Note: the PDK is modified. The flow below ran on IHP SG13G2 with a modified .lib file, in which the cells' delays, pin capacitances and power were randomly rescaled. The results are therefore not those of the original IHP SG13G2. The other PDK files (.lef, .gds, wire RC) are unchanged.

`config.mk`:
```
export PLATFORM = ihp-sg13g2
export DESIGN_NAME = ifetch_unit
export DESIGN_NICKNAME = d
export VERILOG_FILES = /design/src/rtl/ifetch_unit_pkg.sv /design/src/rtl/ifetch_unit_pc_reg.sv /design/src/rtl/ifetch_unit.sv
export SDC_FILE = /design/constraint.sdc
export NUM_CORES = 1
export LEC_CHECK = 0
export ABC_AREA = 1
export BUFFER_PORTS_ARGS = -buffer_cell sg13g2_buf_2
export CORE_ASPECT_RATIO = 1.75
export CORE_UTILIZATION = 46
export CTS_BUF_LIST = sg13g2_buf_8 sg13g2_buf_16
export DETAILED_ROUTE_END_ITERATION = 10
export GPL_ROUTABILITY_DRIVEN = 1
export LIB_FILES = /design/modified/sg13g2_stdcell_typ_1p20V_25C.lib
export PLACE_DENSITY = 0.87
export SYNTH_ARGS = -nofsm -noshare
export SYNTH_HDL_FRONTEND = slang
export SYNTH_SLANG_ARGS = --single-unit
```
`constraint.sdc`:
```
create_clock -name clk -period 3.8 [get_ports clk]
set_input_delay 0.95 -clock clk [delete_from_list [all_inputs] [get_ports clk]]
set_output_delay 0.95 -clock clk [all_outputs]
set_load 0.005 [all_outputs]
```
`src/rtl/ifetch_unit_pkg.sv`:
```
// Shared constants for the instruction-fetch stage: FSM encodings, reset PC
// and the word-alignment helper used by the PC register.
package ifetch_unit_pkg;

    // FSM state encodings
    localparam logic [0:0] ST_IDLE = 1'b0;
    localparam logic [0:0] ST_WAIT = 1'b1;

    // Default program counter after reset (word-aligned)
    localparam logic [31:0] DEFAULT_RESET_PC = 32'h0000_3000;

    // Low address bits of a word-aligned address
    localparam logic [1:0] WORD_ALIGN_MASK = 2'b00;

    // True when the two low address bits describe a word boundary
    function automatic logic is_word_aligned(input logic [1:0] low_bits);
        return (low_bits == WORD_ALIGN_MASK);
    endfunction

endpackage

```
`src/rtl/ifetch_unit_pc_reg.sv`:
```
// Program counter register with synchronous reset, write enable and an
// alignment check. A write of a non-word-aligned value is dropped and
// reported through the misalign strobe instead.
module ifetch_unit_pc_reg
    import ifetch_unit_pkg::*;
#(
    parameter logic [31:0] RESET_PC = DEFAULT_RESET_PC
) (
    input  logic        clk,
    input  logic        rst,
    input  logic        wr_en,
    input  logic [31:0] wr_data,
    output logic [31:0] pc,
    output logic        misalign
);

    logic [31:0] pc_reg;
    logic [31:0] pc_next;
    logic        aligned;

    assign aligned  = is_word_aligned(wr_data[1:0]);
    assign misalign = wr_en & ~aligned;
    assign pc       = pc_reg;

    // Next PC: load only aligned values when write is enabled
    always_comb begin
        pc_next = pc_reg;
        if (wr_en && aligned) begin
            pc_next = wr_data;
        end
    end

    // PC state register
    always_ff @(posedge clk) begin
        if (rst) begin
            pc_reg <= RESET_PC;
        end else begin
            pc_reg <= pc_next;
        end
    end

endmodule

```
`src/rtl/ifetch_unit.sv`:
```
// Instruction-fetch stage: holds the PC, issues one word fetch per request
// over a ready handshake and captures the returned word into the IR.
// The PC is frozen while a request is outstanding so the fetch address
// never changes under the memory.
module ifetch_unit
    import ifetch_unit_pkg::*;
#(
    parameter logic [31:0] RESET_PC = DEFAULT_RESET_PC
) (
    input  logic        clk,
    input  logic        rst,
    input  logic [31:0] npc,
    input  logic        pc_wr,
    input  logic        fetch_req,
    output logic        imem_req,
    output logic [31:0] imem_addr,
    input  logic        imem_ready,
    input  logic [31:0] imem_rdata,
    output logic [31:0] pc,
    output logic [31:0] npc_t,
    output logic [31:0] ir,
    output logic        ir_valid,
    output logic        busy,
    output logic        err
);

    logic [0:0]  state_reg;
    logic [0:0]  state_next;
    logic [31:0] ir_reg;
    logic [31:0] ir_next;
    logic        ir_valid_reg;
    logic        ir_valid_next;
    logic        err_reg;
    logic        err_next;
    logic        pc_wr_en;
    logic        pc_misalign;
    logic        in_wait;

    assign in_wait  = (state_reg == ST_WAIT);

    // PC writes are only honoured while no fetch is outstanding
    assign pc_wr_en = pc_wr & ~in_wait;

    ifetch_unit_pc_reg #(
        .RESET_PC (RESET_PC)
    ) pc_reg (
        .clk      (clk),
        .rst      (rst),
        .wr_en    (pc_wr_en),
        .wr_data  (npc),
        .pc       (pc),
        .misalign (pc_misalign)
    );

    assign npc_t     = pc + 32'd4;
    assign imem_addr = pc;
    assign imem_req  = in_wait;
    assign busy      = in_wait;
    assign ir        = ir_reg;
    assign ir_valid  = ir_valid_reg;
    assign err       = err_reg;

    // FSM transitions, IR capture and sticky error detection
    always_comb begin
        state_next    = state_reg;
        ir_next       = ir_reg;
        ir_valid_next = 1'b0;
        err_next      = err_reg;
        if (in_wait) begin
            if (imem_ready) begin
                ir_next       = imem_rdata;
                ir_valid_next = 1'b1;
                state_next    = ST_IDLE;
            end
            if (pc_wr) begin
                err_next = 1'b1;
            end
        end else begin
            if (fetch_req) begin
                state_next = ST_WAIT;
            end
            if (pc_misalign) begin
                err_next = 1'b1;
            end
        end
    end

    // Control and data state registers
    always_ff @(posedge clk) begin
        if (rst) begin
            state_reg    <= ST_IDLE;
            ir_reg       <= 32'h0;
            ir_valid_reg <= 1'b0;
            err_reg      <= 1'b0;
        end else begin
            state_reg    <= state_next;
            ir_reg       <= ir_next;
            ir_valid_reg <= ir_valid_next;
            err_reg      <= err_next;
        end
    end

endmodule

```
`ihp-sg13g2_excerpts/config.mk`:
```
# Some lines of ihp-sg13g2/config.mk
# The design's config.mk overrides what is set with ?=.
export DONT_USE_CELLS += \
sg13g2_lgcp_1 \
sg13g2_sighold \
sg13g2_slgcp_1 \
sg13g2_dfrbp_2
export IO_PLACER_V ?= Metal2
export IO_PLACER_H ?= Metal3
export MIN_ROUTING_LAYER    ?= Metal2
export MAX_ROUTING_LAYER    ?= Metal5
```
`ihp-sg13g2_excerpts/tech.lef`:
```
# Some lines of ihp-sg13g2/lef/sg13g2_tech.lef
LAYER Metal2
  TYPE ROUTING ;
  DIRECTION VERTICAL ;
  PITCH 0.48 ;
  WIDTH 0.20 ;
END Metal2
LAYER Metal3
  TYPE ROUTING ;
  DIRECTION HORIZONTAL ;
  PITCH 0.42 ;
  WIDTH 0.20 ;
END Metal3
LAYER Metal4
  TYPE ROUTING ;
  DIRECTION VERTICAL ;
  PITCH 0.48 ;
  WIDTH 0.20 ;
END Metal4
LAYER Metal5
  TYPE ROUTING ;
  DIRECTION HORIZONTAL ;
  PITCH 0.42 ;
  WIDTH 0.20 ;
END Metal5
# Some lines of ihp-sg13g2/lef/sg13g2_stdcell.lef
SITE CoreSite
  CLASS CORE ;
  SIZE 0.48 BY 3.78 ;
END CoreSite
```
`ihp-sg13g2_excerpts/setRC.tcl`:
```
# Some lines of ihp-sg13g2/setRC.tcl
# kohm/um and pF/um, for estimates until the routed wires are extracted.
set_layer_rc -layer Metal2 -resistance 2.53519E-03 -capacitance 1.69121E-04
set_layer_rc -layer Metal3 -resistance 1.54329E-03 -capacitance 1.82832E-04
set_layer_rc -layer Metal4 -resistance 6.31424E-04 -capacitance 1.66454E-04
set_layer_rc -layer Metal5 -resistance 6.84051E-04 -capacitance 8.57431E-05
set_wire_rc -signal -resistance 2.07259E-03 -capacitance 1.73072E-04
set_wire_rc -clock -resistance 2.48603E-03 -capacitance 1.44812E-04
```
`ihp-sg13g2_excerpts/modified/cells.lib`:
```
/* modified .lib: these are not the original PDK's values */
/* Excerpt of the modified library that the flow read. It holds, for a selection of cell families,
   the type with the most instances after synthesis of the first run. It also covers part of the
   worst setup path after synthesis of the first run. Some of that path's arcs have their delay
   table, with only the index points near the path's slews and loads. Where several tables fit an
   arc's edges, the slowest sets its delay; tables that set no delay on this path are left out.
   Further tables are examples, with their first few index points only. Other cells, attributes and
   tables are omitted. */
/* /design/modified/sg13g2_stdcell_typ_1p20V_25C.lib (modified) */
library (sg13g2_stdcell_typ_1p20V_25C) {
  delay_model : table_lookup;
  capacitive_load_unit (1,pf);
  leakage_power_unit : "1pW";
  time_unit : "1ns";
  voltage_unit : "1V";
  nom_voltage : 1.2;
  power_lut_template (POWER_7x7ds1) {
    variable_1 : input_transition_time;
    variable_2 : total_output_net_capacitance;
  }
  lu_table_template (TIMING_DELAY_7x7ds1) {
    variable_1 : input_net_transition;
    variable_2 : total_output_net_capacitance;
  }
  power_lut_template (passive_POWER_7x1ds1) {
    variable_1 : input_transition_time;
  }
  cell (sg13g2_a21oi_1) {
    area : 9.072;
    cell_leakage_power : 139.662;
    pin (Y) {
      direction : "output";
      function : "!((A1*A2)+B1)";
      timing () {
        related_pin : "A1";
        timing_sense : negative_unate;
        timing_type : combinational;
        cell_rise (TIMING_DELAY_7x7ds1) {
          index_1 ("0.0186, 0.0966, 0.174");
          index_2 ("0.001, 0.0234");
          values ( \
            "0.041281, 0.157259", \
            "0.0639301, 0.185823", \
            "0.0763282, 0.209838" \
          );
        }
      }
    }
    pin (A1) {
      direction : "input";
      capacitance : 0.00277281;
    }
    pin (A2) {
      direction : "input";
      capacitance : 0.00280553;
    }
    pin (B1) {
      direction : "input";
      capacitance : 0.00264803;
    }
  }
  cell (sg13g2_and3_1) {
    area : 12.7008;
    cell_leakage_power : 159.862;
    pin (X) {
      direction : "output";
      function : "(A*B*C)";
      timing () {
        related_pin : "A";
        timing_sense : positive_unate;
        timing_type : combinational;
        cell_rise (TIMING_DELAY_7x7ds1) {
          index_1 ("0.0186, 0.0966, 0.174");
          index_2 ("0.001, 0.0234, 0.039");
          values ( \
            "0.0836074, 0.153922, 0.194808", \
            "0.113181, 0.183971, 0.225124", \
            "0.13471, 0.206927, 0.248101" \
          );
        }
      }
    }
    pin (A) {
      direction : "input";
      capacitance : 0.00167358;
    }
    pin (B) {
      direction : "input";
      capacitance : 0.00165951;
    }
    pin (C) {
      direction : "input";
      capacitance : 0.00166484;
    }
  }
  cell (sg13g2_buf_1) {
    area : 7.2576;
    cell_leakage_power : 88.2536;
    pin (X) {
      direction : "output";
      function : "A";
      timing () {
        related_pin : "A";
        timing_sense : positive_unate;
        timing_type : combinational;
        cell_rise (TIMING_DELAY_7x7ds1) {
          index_1 ("0.0186, 0.0966, 0.174");
          index_2 ("0.001, 0.0234, 0.039");
          values ( \
            "0.0591441, 0.137225, 0.18908", \
            "0.0987394, 0.177581, 0.229521", \
            "0.123508, 0.203227, 0.255068" \
          );
        }
      }
    }
    pin (A) {
      direction : "input";
      capacitance : 0.00187861;
    }
  }
  cell (sg13g2_dfrbpq_1) {
    area : 48.9888;
    cell_leakage_power : 387.992;
    pin (Q) {
      direction : "output";
      function : "IQ";
      timing () {
        related_pin : "CLK";
        timing_sense : non_unate;
        timing_type : rising_edge;
        cell_rise (TIMING_DELAY_7x7ds1) {
          index_1 ("0.0186, 0.0966, 0.174");
          index_2 ("0.001, 0.0234");
          values ( \
            "0.132865, 0.188323", \
            "0.164801, 0.220747", \
            "0.186619, 0.242462" \
          );
        }
      }
    }
    pin (CLK) {
      direction : "input";
      capacitance : 0.00229883;
      internal_power () {
        rise_power (passive_POWER_7x1ds1) {
          index_1 ("0.0186, 0.0966, 0.174");
          values ( \
            "0.0123724, 0.0119398, 0.0119693" \
          );
        }
      }
    }
    pin (D) {
      direction : "input";
      capacitance : 0.00117828;
    }
    pin (RESET_B) {
      direction : "input";
      capacitance : 0.00422193;
    }
    ff (IQ,IQN) {
      clear : "RESET_B'";
      clocked_on : "CLK";
      next_state : "D";
    }
  }
  cell (sg13g2_inv_1) {
    area : 5.4432;
    cell_leakage_power : 55.4428;
    pin (Y) {
      direction : "output";
      function : "!(A)";
      timing () {
        related_pin : "A";
        timing_sense : negative_unate;
        timing_type : combinational;
        cell_rise (TIMING_DELAY_7x7ds1) {
          index_1 ("0.0186, 0.0966, 0.174");
          index_2 ("0.001, 0.0234, 0.039");
          values ( \
            "0.0215929, 0.0891417, 0.134544", \
            "0.0418251, 0.133748, 0.180959", \
            "0.0519323, 0.169082, 0.221799" \
          );
        }
      }
      internal_power () {
        related_pin : "A";
        rise_power (POWER_7x7ds1) {
          index_1 ("0.0186, 0.0966");
          index_2 ("0.001, 0.0234, 0.039");
          values ( \
            "0.0012147, 0.00156202, 0.00155725", \
            "0.00121434, 0.00136868, 0.00143001" \
          );
        }
      }
    }
    pin (A) {
      direction : "input";
      capacitance : 0.00200722;
    }
  }
  cell (sg13g2_nand2_1) {
    area : 7.2576;
    cell_leakage_power : 44.6851;
    pin (Y) {
      direction : "output";
      function : "!(A*B)";
    }
    pin (A) {
      direction : "input";
      capacitance : 0.00193357;
    }
    pin (B) {
      direction : "input";
      capacitance : 0.00199534;
    }
  }
  cell (sg13g2_nand2_2) {
    area : 10.8864;
    pin (Y) {
      direction : "output";
      function : "!(A*B)";
      timing () {
        related_pin : "B";
        timing_sense : negative_unate;
        timing_type : combinational;
        cell_fall (TIMING_DELAY_7x7ds1) {
          index_1 ("0.0186, 0.0966");
          index_2 ("0.001, 0.0468, 0.078");
          values ( \
            "0.0422601, 0.167813, 0.251593", \
            "0.0722679, 0.214393, 0.299075" \
          );
        }
      }
    }
    pin (A) {
      direction : "input";
      capacitance : 0.00374639;
    }
    pin (B) {
      direction : "input";
      capacitance : 0.0038278;
    }
  }
  cell (sg13g2_nor2_1) {
    area : 7.2576;
    cell_leakage_power : 48.0956;
    pin (Y) {
      direction : "output";
      function : "!(A+B)";
    }
    pin (A) {
      direction : "input";
      capacitance : 0.0022197;
    }
    pin (B) {
      direction : "input";
      capacitance : 0.00213091;
    }
  }
  cell (sg13g2_nor2b_2) {
    area : 12.7008;
    pin (Y) {
      direction : "output";
      function : "!(A+!B_N)";
      timing () {
        related_pin : "A";
        timing_sense : negative_unate;
        timing_type : combinational;
        cell_rise (TIMING_DELAY_7x7ds1) {
          index_1 ("0.0186, 0.0966, 0.174, 0.3294, 0.6408");
          index_2 ("0.001, 0.0468, 0.078");
          values ( \
            "0.0436251, 0.237024, 0.365071", \
            "0.0728535, 0.287185, 0.415431", \
            "0.0876185, 0.334867, 0.464942", \
            "0.108135, 0.417003, 0.560663", \
            "0.134588, 0.540976, 0.718455" \
          );
        }
      }
    }
    pin (A) {
      direction : "input";
      capacitance : 0.0041403;
    }
    pin (B_N) {
      direction : "input";
      capacitance : 0.00195674;
    }
  }
  cell (sg13g2_nor3_2) {
    area : 16.3296;
    pin (Y) {
      direction : "output";
      function : "!(A+B+C)";
      timing () {
        related_pin : "C";
        timing_sense : negative_unate;
        timing_type : combinational;
        cell_rise (TIMING_DELAY_7x7ds1) {
          index_1 ("0.174, 0.3294, 0.6408");
          index_2 ("0.001, 0.0468");
          values ( \
            "0.118983, 0.445096", \
            "0.146811, 0.529387", \
            "0.187025, 0.667269" \
          );
        }
      }
    }
    pin (A) {
      direction : "input";
      capacitance : 0.00420457;
    }
    pin (B) {
      direction : "input";
      capacitance : 0.00419881;
    }
    pin (C) {
      direction : "input";
      capacitance : 0.00406745;
    }
  }
  cell (sg13g2_o21ai_1) {
    area : 9.072;
    cell_leakage_power : 116.509;
    pin (Y) {
      direction : "output";
      function : "!((A1+A2)*B1)";
      timing () {
        related_pin : "A1";
        timing_sense : negative_unate;
        timing_type : combinational;
        cell_rise (TIMING_DELAY_7x7ds1) {
          index_1 ("0.0186, 0.0966");
          index_2 ("0.001, 0.0234, 0.039");
          values ( \
            "0.0768677, 0.257171, 0.380632", \
            "0.109651, 0.294437, 0.418223" \
          );
        }
      }
      internal_power () {
        related_pin : "B1";
        rise_power (POWER_7x7ds1) {
          index_1 ("0.0186, 0.0966, 0.174");
          index_2 ("0.001, 0.0234, 0.039");
          values ( \
            "0.00146722, 0.00191215, 0.00190555", \
            "0.00133435, 0.00170767, 0.00174143", \
            "0.00146281, 0.00158234, 0.00170048" \
          );
        }
      }
    }
    pin (A1) {
      direction : "input";
      capacitance : 0.00337155;
    }
    pin (A2) {
      direction : "input";
      capacitance : 0.0033406;
    }
    pin (B1) {
      direction : "input";
      capacitance : 0.00320963;
    }
  }
  cell (sg13g2_tiehi) {
    area : 7.2576;
    cell_leakage_power : 47.6142;
    pin (L_HI) {
      direction : "output";
      function : "1";
    }
  }
  cell (sg13g2_xnor2_1) {
    area : 14.5152;
    cell_leakage_power : 173.343;
    pin (Y) {
      direction : "output";
      function : "!(A^B)";
      timing () {
        related_pin : "B";
        timing_sense : positive_unate;
        timing_type : combinational;
        when : "A";
        cell_fall (TIMING_DELAY_7x7ds1) {
          index_1 ("0.0186, 0.0966");
          index_2 ("0.001, 0.0234");
          values ( \
            "0.0999965, 0.226834", \
            "0.144502, 0.274693" \
          );
        }
      }
    }
    pin (A) {
      direction : "input";
      capacitance : 0.00432878;
    }
    pin (B) {
      direction : "input";
      capacitance : 0.003918;
    }
  }
}
```
Results with the modified .lib:
# Use of the excerpt's cells after synthesis of the first run
synth_cells_by_type:
  columns: ["lib_cell", "n", "total_area_um2"]
  rows:
  - ["inv_1", 73, 397.4]
  - ["dfrbpq_1", 67, 3282.2]
  - ["o21ai_1", 62, 562.5]
  - ["buf_1", 51, 370.1]
  - ["nand2_1", 40, 290.3]
  - ["a21oi_1", 36, 326.6]
  - ["xnor2_1", 18, 261.3]
  - ["nor2_1", 15, 108.9]
  - ["nor2b_2", 6, 76.2]
  - ["and3_1", 2, 25.4]
  - ["nand2_2", 2, 21.8]
  - ["nor3_2", 1, 16.3]
  - ["tiehi", 1, 7.3]
  - ["other types (6)", 20, 205.0]
  - ["all cells", 394, 5951.2]

# Cell delays on the worst setup path before layout of the first run
# OpenSTA, ideal clock, no wires.
synth_launch:
  path_kind: "register to output"
  launch_clock_arrival_ns: 0.0000
synth_path_arcs:
  columns: ["lib_cell", "pins", "edges", "input_transition_ns", "fanout", "load_cap_pF", "cell_delay_ns"]
  rows:
  - ["dfrbpq_1", "CLK to Q", "rise to rise", 0.0000, 5, 0.0170, 0.1647]
  - ["nand2_2", "B to Y", "rise to fall", 0.0666, 2, 0.0079, 0.0813]
  - ["nor2b_2", "A to Y", "fall to rise", 0.0561, 3, 0.0079, 0.0884]
  - ["nand4_1", "A to Y", "rise to fall", 0.0809, 3, 0.0096, 0.1873]
  - ["nor2b_2", "A to Y", "fall to rise", 0.1839, 3, 0.0079, 0.1269]
  - ["nand4_1", "A to Y", "rise to fall", 0.1089, 3, 0.0096, 0.1994]
  - ["nor2b_2", "A to Y", "fall to rise", 0.1881, 3, 0.0079, 0.1277]
  - ["nand4_1", "A to Y", "rise to fall", 0.1097, 3, 0.0096, 0.1997]
  - ["nor2b_2", "A to Y", "fall to rise", 0.1883, 3, 0.0079, 0.1277]
  - ["nand4_1", "A to Y", "rise to fall", 0.1097, 4, 0.0116, 0.2216]
  - ["nor2b_2", "A to Y", "fall to rise", 0.2139, 2, 0.0041, 0.1109]
  - ["nand4_1", "A to Y", "rise to fall", 0.0940, 3, 0.0119, 0.2175]
  - ["nor3_2", "C to Y", "fall to rise", 0.2144, 6, 0.0158, 0.2362]
  - ["nand2_2", "A to Y", "rise to fall", 0.2243, 1, 0.0039, 0.0953]
  - ["xnor2_1", "B to Y", "fall to fall", 0.0712, 1, 0.0050, 0.1531]
synth_path_end:
  t_arrival_ns: 2.3378
  t_required_ns: 2.8500
  slack_ns: 0.5122

Results with the modified .lib:
==> results of run 1 <==
where the power goes:
part	switching [mW]	internal [mW]
combinational	0.0724	0.0802
clock	0.228	0.826
sequential	0.0146	1.11
placed cells by master (no fill, tap or decap), types with 2 or more instances in the layout:
master	count
nor2b_1	4
nand3_1	2
a21oi_1	36
tiehi	67
nor2_1	13
nor2b_2	6
nand2_1	35
xnor2_1	18
nor2_2	2
buf_1	96
buf_2	205
inv_1	85
nor3_1	2
buf_16	16
nand2_2	7
o21ai_1	62
dfrbpq_2	3
dfrbpq_1	64
buf_8	3
nand4_1	9
nor3_2	2
and3_1	2
worst max-delay path: cells and delay by family, from the launching register on:
kind | cells | cell delay (ns)
flops | 1 | 0.16
simple gates | 15 | 2.02
buf+inv | 4 | 0.56
per-stage QoR:
step / total power [mW] / hold slack [ns] / setup WS [ns]
after floorplan: 1.182 / 0.2363 / 0.5122
after global placement: 1.268 / 0.2404 / -0.02090
after detailed placement: 1.272 / 0.2482 / -0.1887
after CTS: 2.322 / 0.2591 / -0.001195
after global routing: 2.384 / 0.2674 / -0.4261
final: 2.329 / 0.2559 / -0.2211
layer usage:
layer	up-vias	GRT usage, %	wire, µm
Metal1	1887	-	-
Metal5	-	0	0
Metal3	231	16.02	7561
Metal4	0	2.564	1764
Metal2	1827	32.92	10380
final timing paths:
| path | from | slack [ns] | cells after the start | end |
|---|---|---|---|---|
| min | err$_SDFFE_PP0P_ | 0.26 | 2 | err$_SDFFE_PP0P_ |
| min reg2reg | err$_SDFFE_PP0P_ | 0.26 | 2 | err$_SDFFE_PP0P_ |
| max reg2reg | busy$_SDFF_PP0_ | 2.28 | 7 | pc_reg.pc[20]$_SDFFE_PP0P_ |
| max | pc_reg.pc[2]$_SDFFE_PP0P_ | -0.22 | 19 | npc_t[30] |
logic make-up (layout without fill, tap and decap cells):
group           after synthesis  in the layout  share of synthesized area [%]
compound gates               99             99                          15.12
xor+xnor                     19             19                          4.634
buf+inv                     124            406                          12.90
flops                        67             67                          55.15
other cells                   1             67                         0.1220
simple gates                 84             84                          12.07
layout make-up:
cell class,count,area (µm²),area share (%)
clock buffers,17,749.3,7.868
tie cells,67,486.3,5.106
flip-flops and latches,67,3288,34.52
inverters,73,399.2,4.191
multi-input cells,202,1927,20.23
clock inverters,13,70.76,0.7430
repair buffers,303,2604,27.34
timing repair:
action                                  in CTS  in global routing
setup buffers                              102                 13
gates resized for setup                      3                 14
pin swaps                                    7                 14
endpoints found under the setup margin      10                 16
==> metrics.csv, run 1 <==
metric,value,unit
Layout Utilization,75.61,%
DR vias/cell,5.317,
Netlist cell types,19,
Synth Register Bits,67,
vias in the first global route,3994,
"Largest stage delay, worst path",0.24,ns
"Seq/Total Area, Yosys",55.15,%
die area,0.02244,mm²
leakage,228.8,nW
via count,3945,
IO Port Bufs,200,
H-tree depth,4,
antenna violations before repair,0,
most frequent cell after synthesis,inv_1,
RSZ-0062 raised after global routing,yes,
CTS clock-pin slew for the worst setup and hold paths,0.03,ns
placed cells,631,
area grow syn2layout,60.03,%
Hold WC Path Type,flip-flop to flip-flop,
share of cells above drive strength 1,33.02,%
max-fanout violation count,1,
critical-path cell list,nand2_2 -> nor2b_2 -> nand4_1 -> nor2b_2 -> nand4_1 -> buf_2 -> nor2b_2 -> nand4_1 -> nor2b_2 -> nand4_1 -> buf_2 -> nor2b_2 -> nand4_1 -> buf_2 -> nor2b_2 -> nand4_1 -> nand2_1 -> nand2_2 -> buf_2,
routed length per placed instance,26.56,µm
Initial Util,47.25,%
PnR worst setup slack,-0.2211,ns
data arrival time of the worst path,3.07,ns
Final Critical Period,4.021,ns
CTS tree,built,
top-area cell type share of the netlist area,55.15,%
fmax,0.2487,GHz
gpl congestion,0.5756,
Total GRT Usage,12.36,%
final period utilization,105.8,%
post-synth top area cell,dfrbpq_1,
synth warn,1,
Required @ worst endpoint,2.85,ns
run status,finished with violations,
# rows,39,
final instance area,0.009524,mm²
Worst-Skew Late Latency,0.33,ns
first-pass GRT wire length,29720,µm
endpoints failing hold,0,
cells after synthesis,394,
PwrDens,244.6,mW/mm²
syn avg cell area,15.10,µm²
CTS Root Cell,buf_8,
cell area after synthesis,0.005951,mm²
Worst slew margin,86.08,%
Final Non-Filler Cells,742,
Worst Tran Pin Value,0.3490,ns
Die Y,185.5,µm
I/O pin count,201,
Post-Route WL,19710,µm
antenna-violating nets left,0,
Post-synth top flop,dfrbpq_1,
core area,0.01260,mm²
failing checks,"max-fanout violations, negative setup slack",
final slew viol count,0,
grt ovf,0,
# fillers,492,
maximum clock path buffer count,2,
crit end category,primary output,
final number of setup-violating endpoints,6,
Final nets,800,
Synth area leaders,"dfrbpq_1, o21ai_1, inv_1",
Antenna Cells,0,
critical path peak fanout,3,
commonest cells in the netlist,"inv_1, dfrbpq_1, o21ai_1",
drt drc,0,
largest net degree at the start of global routing,17,
Max Cap Viol,0,
CP Launch Type,flip-flop,
cts hold-fix bufs,0,
area of placed instances,0.008034,mm²
clk sinks,67,
Pre-antenna DRT Iters,4,
TritonCTS Buffers,17,
worst setup path class,flip-flop to primary output,
Tapcells,0,
Die X,121.0,µm
VDD IR max,3726,µV
HPWL Detailed,12550,µm
slowest CP cell,nand4_1,
Total Neg Setup Slack,-1.091,ns
Max Clock Skew,0.006561,ns
Iter 0 DRT Violations,308,
(Power assumes the default switching activity.)
==> inputs of run 2 (changes only) <==
--- a/config.mk
+++ b/config.mk
@@ -13,7 +13,7 @@
 export DETAILED_ROUTE_END_ITERATION = 10
 export GPL_ROUTABILITY_DRIVEN = 1
 export LIB_FILES = /design/modified/sg13g2_stdcell_typ_1p20V_25C.lib
-export PLACE_DENSITY = 0.87
+export PLACE_DENSITY = 0.85
 export SYNTH_ARGS = -nofsm -noshare
 export SYNTH_HDL_FRONTEND = slang
 export SYNTH_SLANG_ARGS = --single-unit
Results with the modified .lib:
==> metrics.csv, run 2 (synthesis gave the netlist of run 1 again) <==
metric,value,unit,change
run status,finished with violations,,
failing checks,"max-fanout violations, negative setup slack",,
# rows,39,,unchanged
Antenna Cells,0,,unchanged
PwrDens,250.3,mW/mm²,+2.3%
"Top cell by count, worst path",nand4_1,,
fmax,0.2604,GHz,+4.7%
via count,3408,,-14%
critical path peak fanout,4,,+1
critical-path cell list,nand2_2 -> nor2b_2 -> nand4_1 -> buf_2 -> nor2b_2 -> nand4_1 -> nor2b_2 -> nand4_1 -> nor2b_2 -> nand4_1 -> nor2b_2 -> nand4_1 -> buf_2 -> nor3_2 -> buf_2 -> nand4_1 -> nand2_1 -> buf_2,,
"Largest stage delay, worst path",0.21,ns,-0.03 ns
vias in the first global route,3473,,-13%
max-fanout violation count,1,,unchanged
gpl congestion,0.6296,,+9.4%
area grow syn2layout,55.64,%,
I/O pin count,201,,unchanged
Total GRT Usage,9.983,%,-2.4 points
Die Y,185.5,µm,unchanged
CP Launch Type,flip-flop,,
Final nets,769,,-3.9%
CTS Root Cell,buf_8,,
Worst Tran Pin Value,0.4099,ns,+0.06093 ns
family with the most delay on the worst path,simple AND/OR/NAND/NOR gates,,
Hold WC Path Type,flip-flop to flip-flop,,
Die X,121.0,µm,unchanged
routed length per placed instance,23.03,µm,-13%
total power,2.318,mW,-0.46%
leakage,230.9,nW,+0.90%
cts hold-fix bufs,0,,unchanged
Iter 0 DRT Violations,185,,-40%
core area,0.01260,mm²,unchanged
clk sinks,67,,unchanged
crit path buf inv count,4,,unchanged
maximum clock path buffer count,2,,unchanged
antenna-violating nets left,0,,unchanged
drt drc,0,,unchanged
IO Port Bufs,200,,unchanged
share of cells above drive strength 1,33.90,%,+0.88 points
VDD IR max,9625,µV,+160%
placed cells,631,,unchanged
PnR worst setup slack,-0.04073,ns,+0.1804 ns
crit end category,primary output,,
final number of setup-violating endpoints,4,,-2
antenna violations before repair,0,,unchanged
Final Critical Period,3.841,ns,-0.1804 ns
endpoints failing hold,0,,unchanged
die area,0.02244,mm²,unchanged
"commonest non-fill, non-tap cell in the layout",buf_2,,
HPWL Detailed,12550,µm,about the same
Post-Route WL,16370,µm,-17%
RSZ-0062 raised after global routing,yes,,
Tapcells,0,,unchanged
final slew viol count,0,,unchanged
Routed Metal4 length,482,µm,-73%
WL Metal2,9278,µm,-11%
worst setup path class,flip-flop to primary output,,
DR vias/cell,4.793,,-9.8%
CTS tree,built,,
data arrival time of the worst path,2.89,ns,-0.18 ns
grt ovf,0,,unchanged
slowest CP cell,nand4_1,,
TritonCTS Buffers,17,,unchanged
final period utilization,101.1,%,-4.7 points
Pre-antenna DRT Iters,4,,unchanged
Required @ worst endpoint,2.85,ns,about the same
CTS clock-pin slew for the worst setup and hold paths,0.03,ns,about the same
most frequent cells in the layout,"buf_2, inv_1, buf_1, tiehi, dfrbpq_1",,
Max Clock Skew,0.005079,ns,-0.001482 ns
Final Non-Filler Cells,711,,-4.2%
Max Cap Viol,0,,unchanged
first-pass GRT wire length,24160,µm,-19%
routed wl Metal3,6611,µm,-13%
Worst-Skew Late Latency,0.33,ns,about the same
H-tree depth,4,,unchanged
Worst slew margin,83.65,%,-2.4 points
Initial Util,47.25,%,unchanged
largest net degree at the start of global routing,17,,unchanged
## run 2: cell types whose count changed in the layout (fill, tap and decap cells not counted)
cell | before | now
nor2_2 | 2 | 4
nor2_1 | 13 | 11
inv_1 | 85 | 86
buf_8 | 3 | 1
inv_2 | 1 | 0
buf_1 | 96 | 68
nand2_1 | 35 | 37
nand2_2 | 7 | 5
buf_2 | 205 | 204
## run 2: per-stage QoR
step	worst slack (ns)	hold slack, ns	instance area, µm²	utilization [%]	setup TNS [ns]
2_1_floorplan	0.5122	0.2363	6430	-	0
3_3_place_gp	-0.02816	0.2397	8034	63.79	-0.07979
3_5_place_dp	-0.2106	0.2478	8034	63.79	-0.9173
4_1_cts	-0.02445	0.2570	9175	72.85	-0.03043
5_1_grt	-0.2926	0.2798	9263	73.54	-1.654
6_report	-0.04073	0.2535	9263	73.54	-0.09042
## run 2: layout make-up
type,count,area [µm²]
Tie cell,67,486.3
Inverter,73,397.4
Fill cell,562,3333
Multi-Input combinational cell,202,1927
Timing Repair Buffer,272,2344
Sequential cell,67,3288
Clock buffer,17,749.3
Clock inverter,13,70.76
## run 2: worst reg2reg max path, delay by kind of cell (launching register included)
kind            cells  stage delay, ns
flops               1            0.17
compound gates      2            0.18
buf+inv             3            0.50
simple gates        1            0.36
## run 2: final timing paths
kind | start | to | slack, ns | depth (start not counted)
setup / recovery | pc_reg.pc[3]$_SDFFE_PP0P_ | npc_t[30] | -0.04 | 18
hold / removal | err$_SDFFE_PP0P_ | err$_SDFFE_PP0P_ | 0.25 | 2
setup reg to reg | busy$_SDFF_PP0_ | pc_reg.pc[7]$_SDFFE_PP0P_ | 2.49 | 6
hold reg to reg | err$_SDFFE_PP0P_ | err$_SDFFE_PP0P_ | 0.25 | 2
## run 2: report_power, final
| part | internal, mW | switching [mW] |
|---|---|---|
| Sequential | 1.11 | 0.0136 |
| Combinational | 0.0797 | 0.0657 |
| Clock | 0.826 | 0.225 |
## run 2: what timing repair did
action	4_1_cts	5_1_grt
setup endpoints to repair	11	14
setup buffers	43	17
resized for setup	3	9
pin swaps	7	9
## run 2: routing by layer
layer	GRT usage [%]	vias to the layer above	share of wire, %
Metal5	0	-	0
Metal4	0.4756	0	2.9
Metal3	14.23	85	40
Metal2	26.55	1499	57
Metal1	-	1824	-
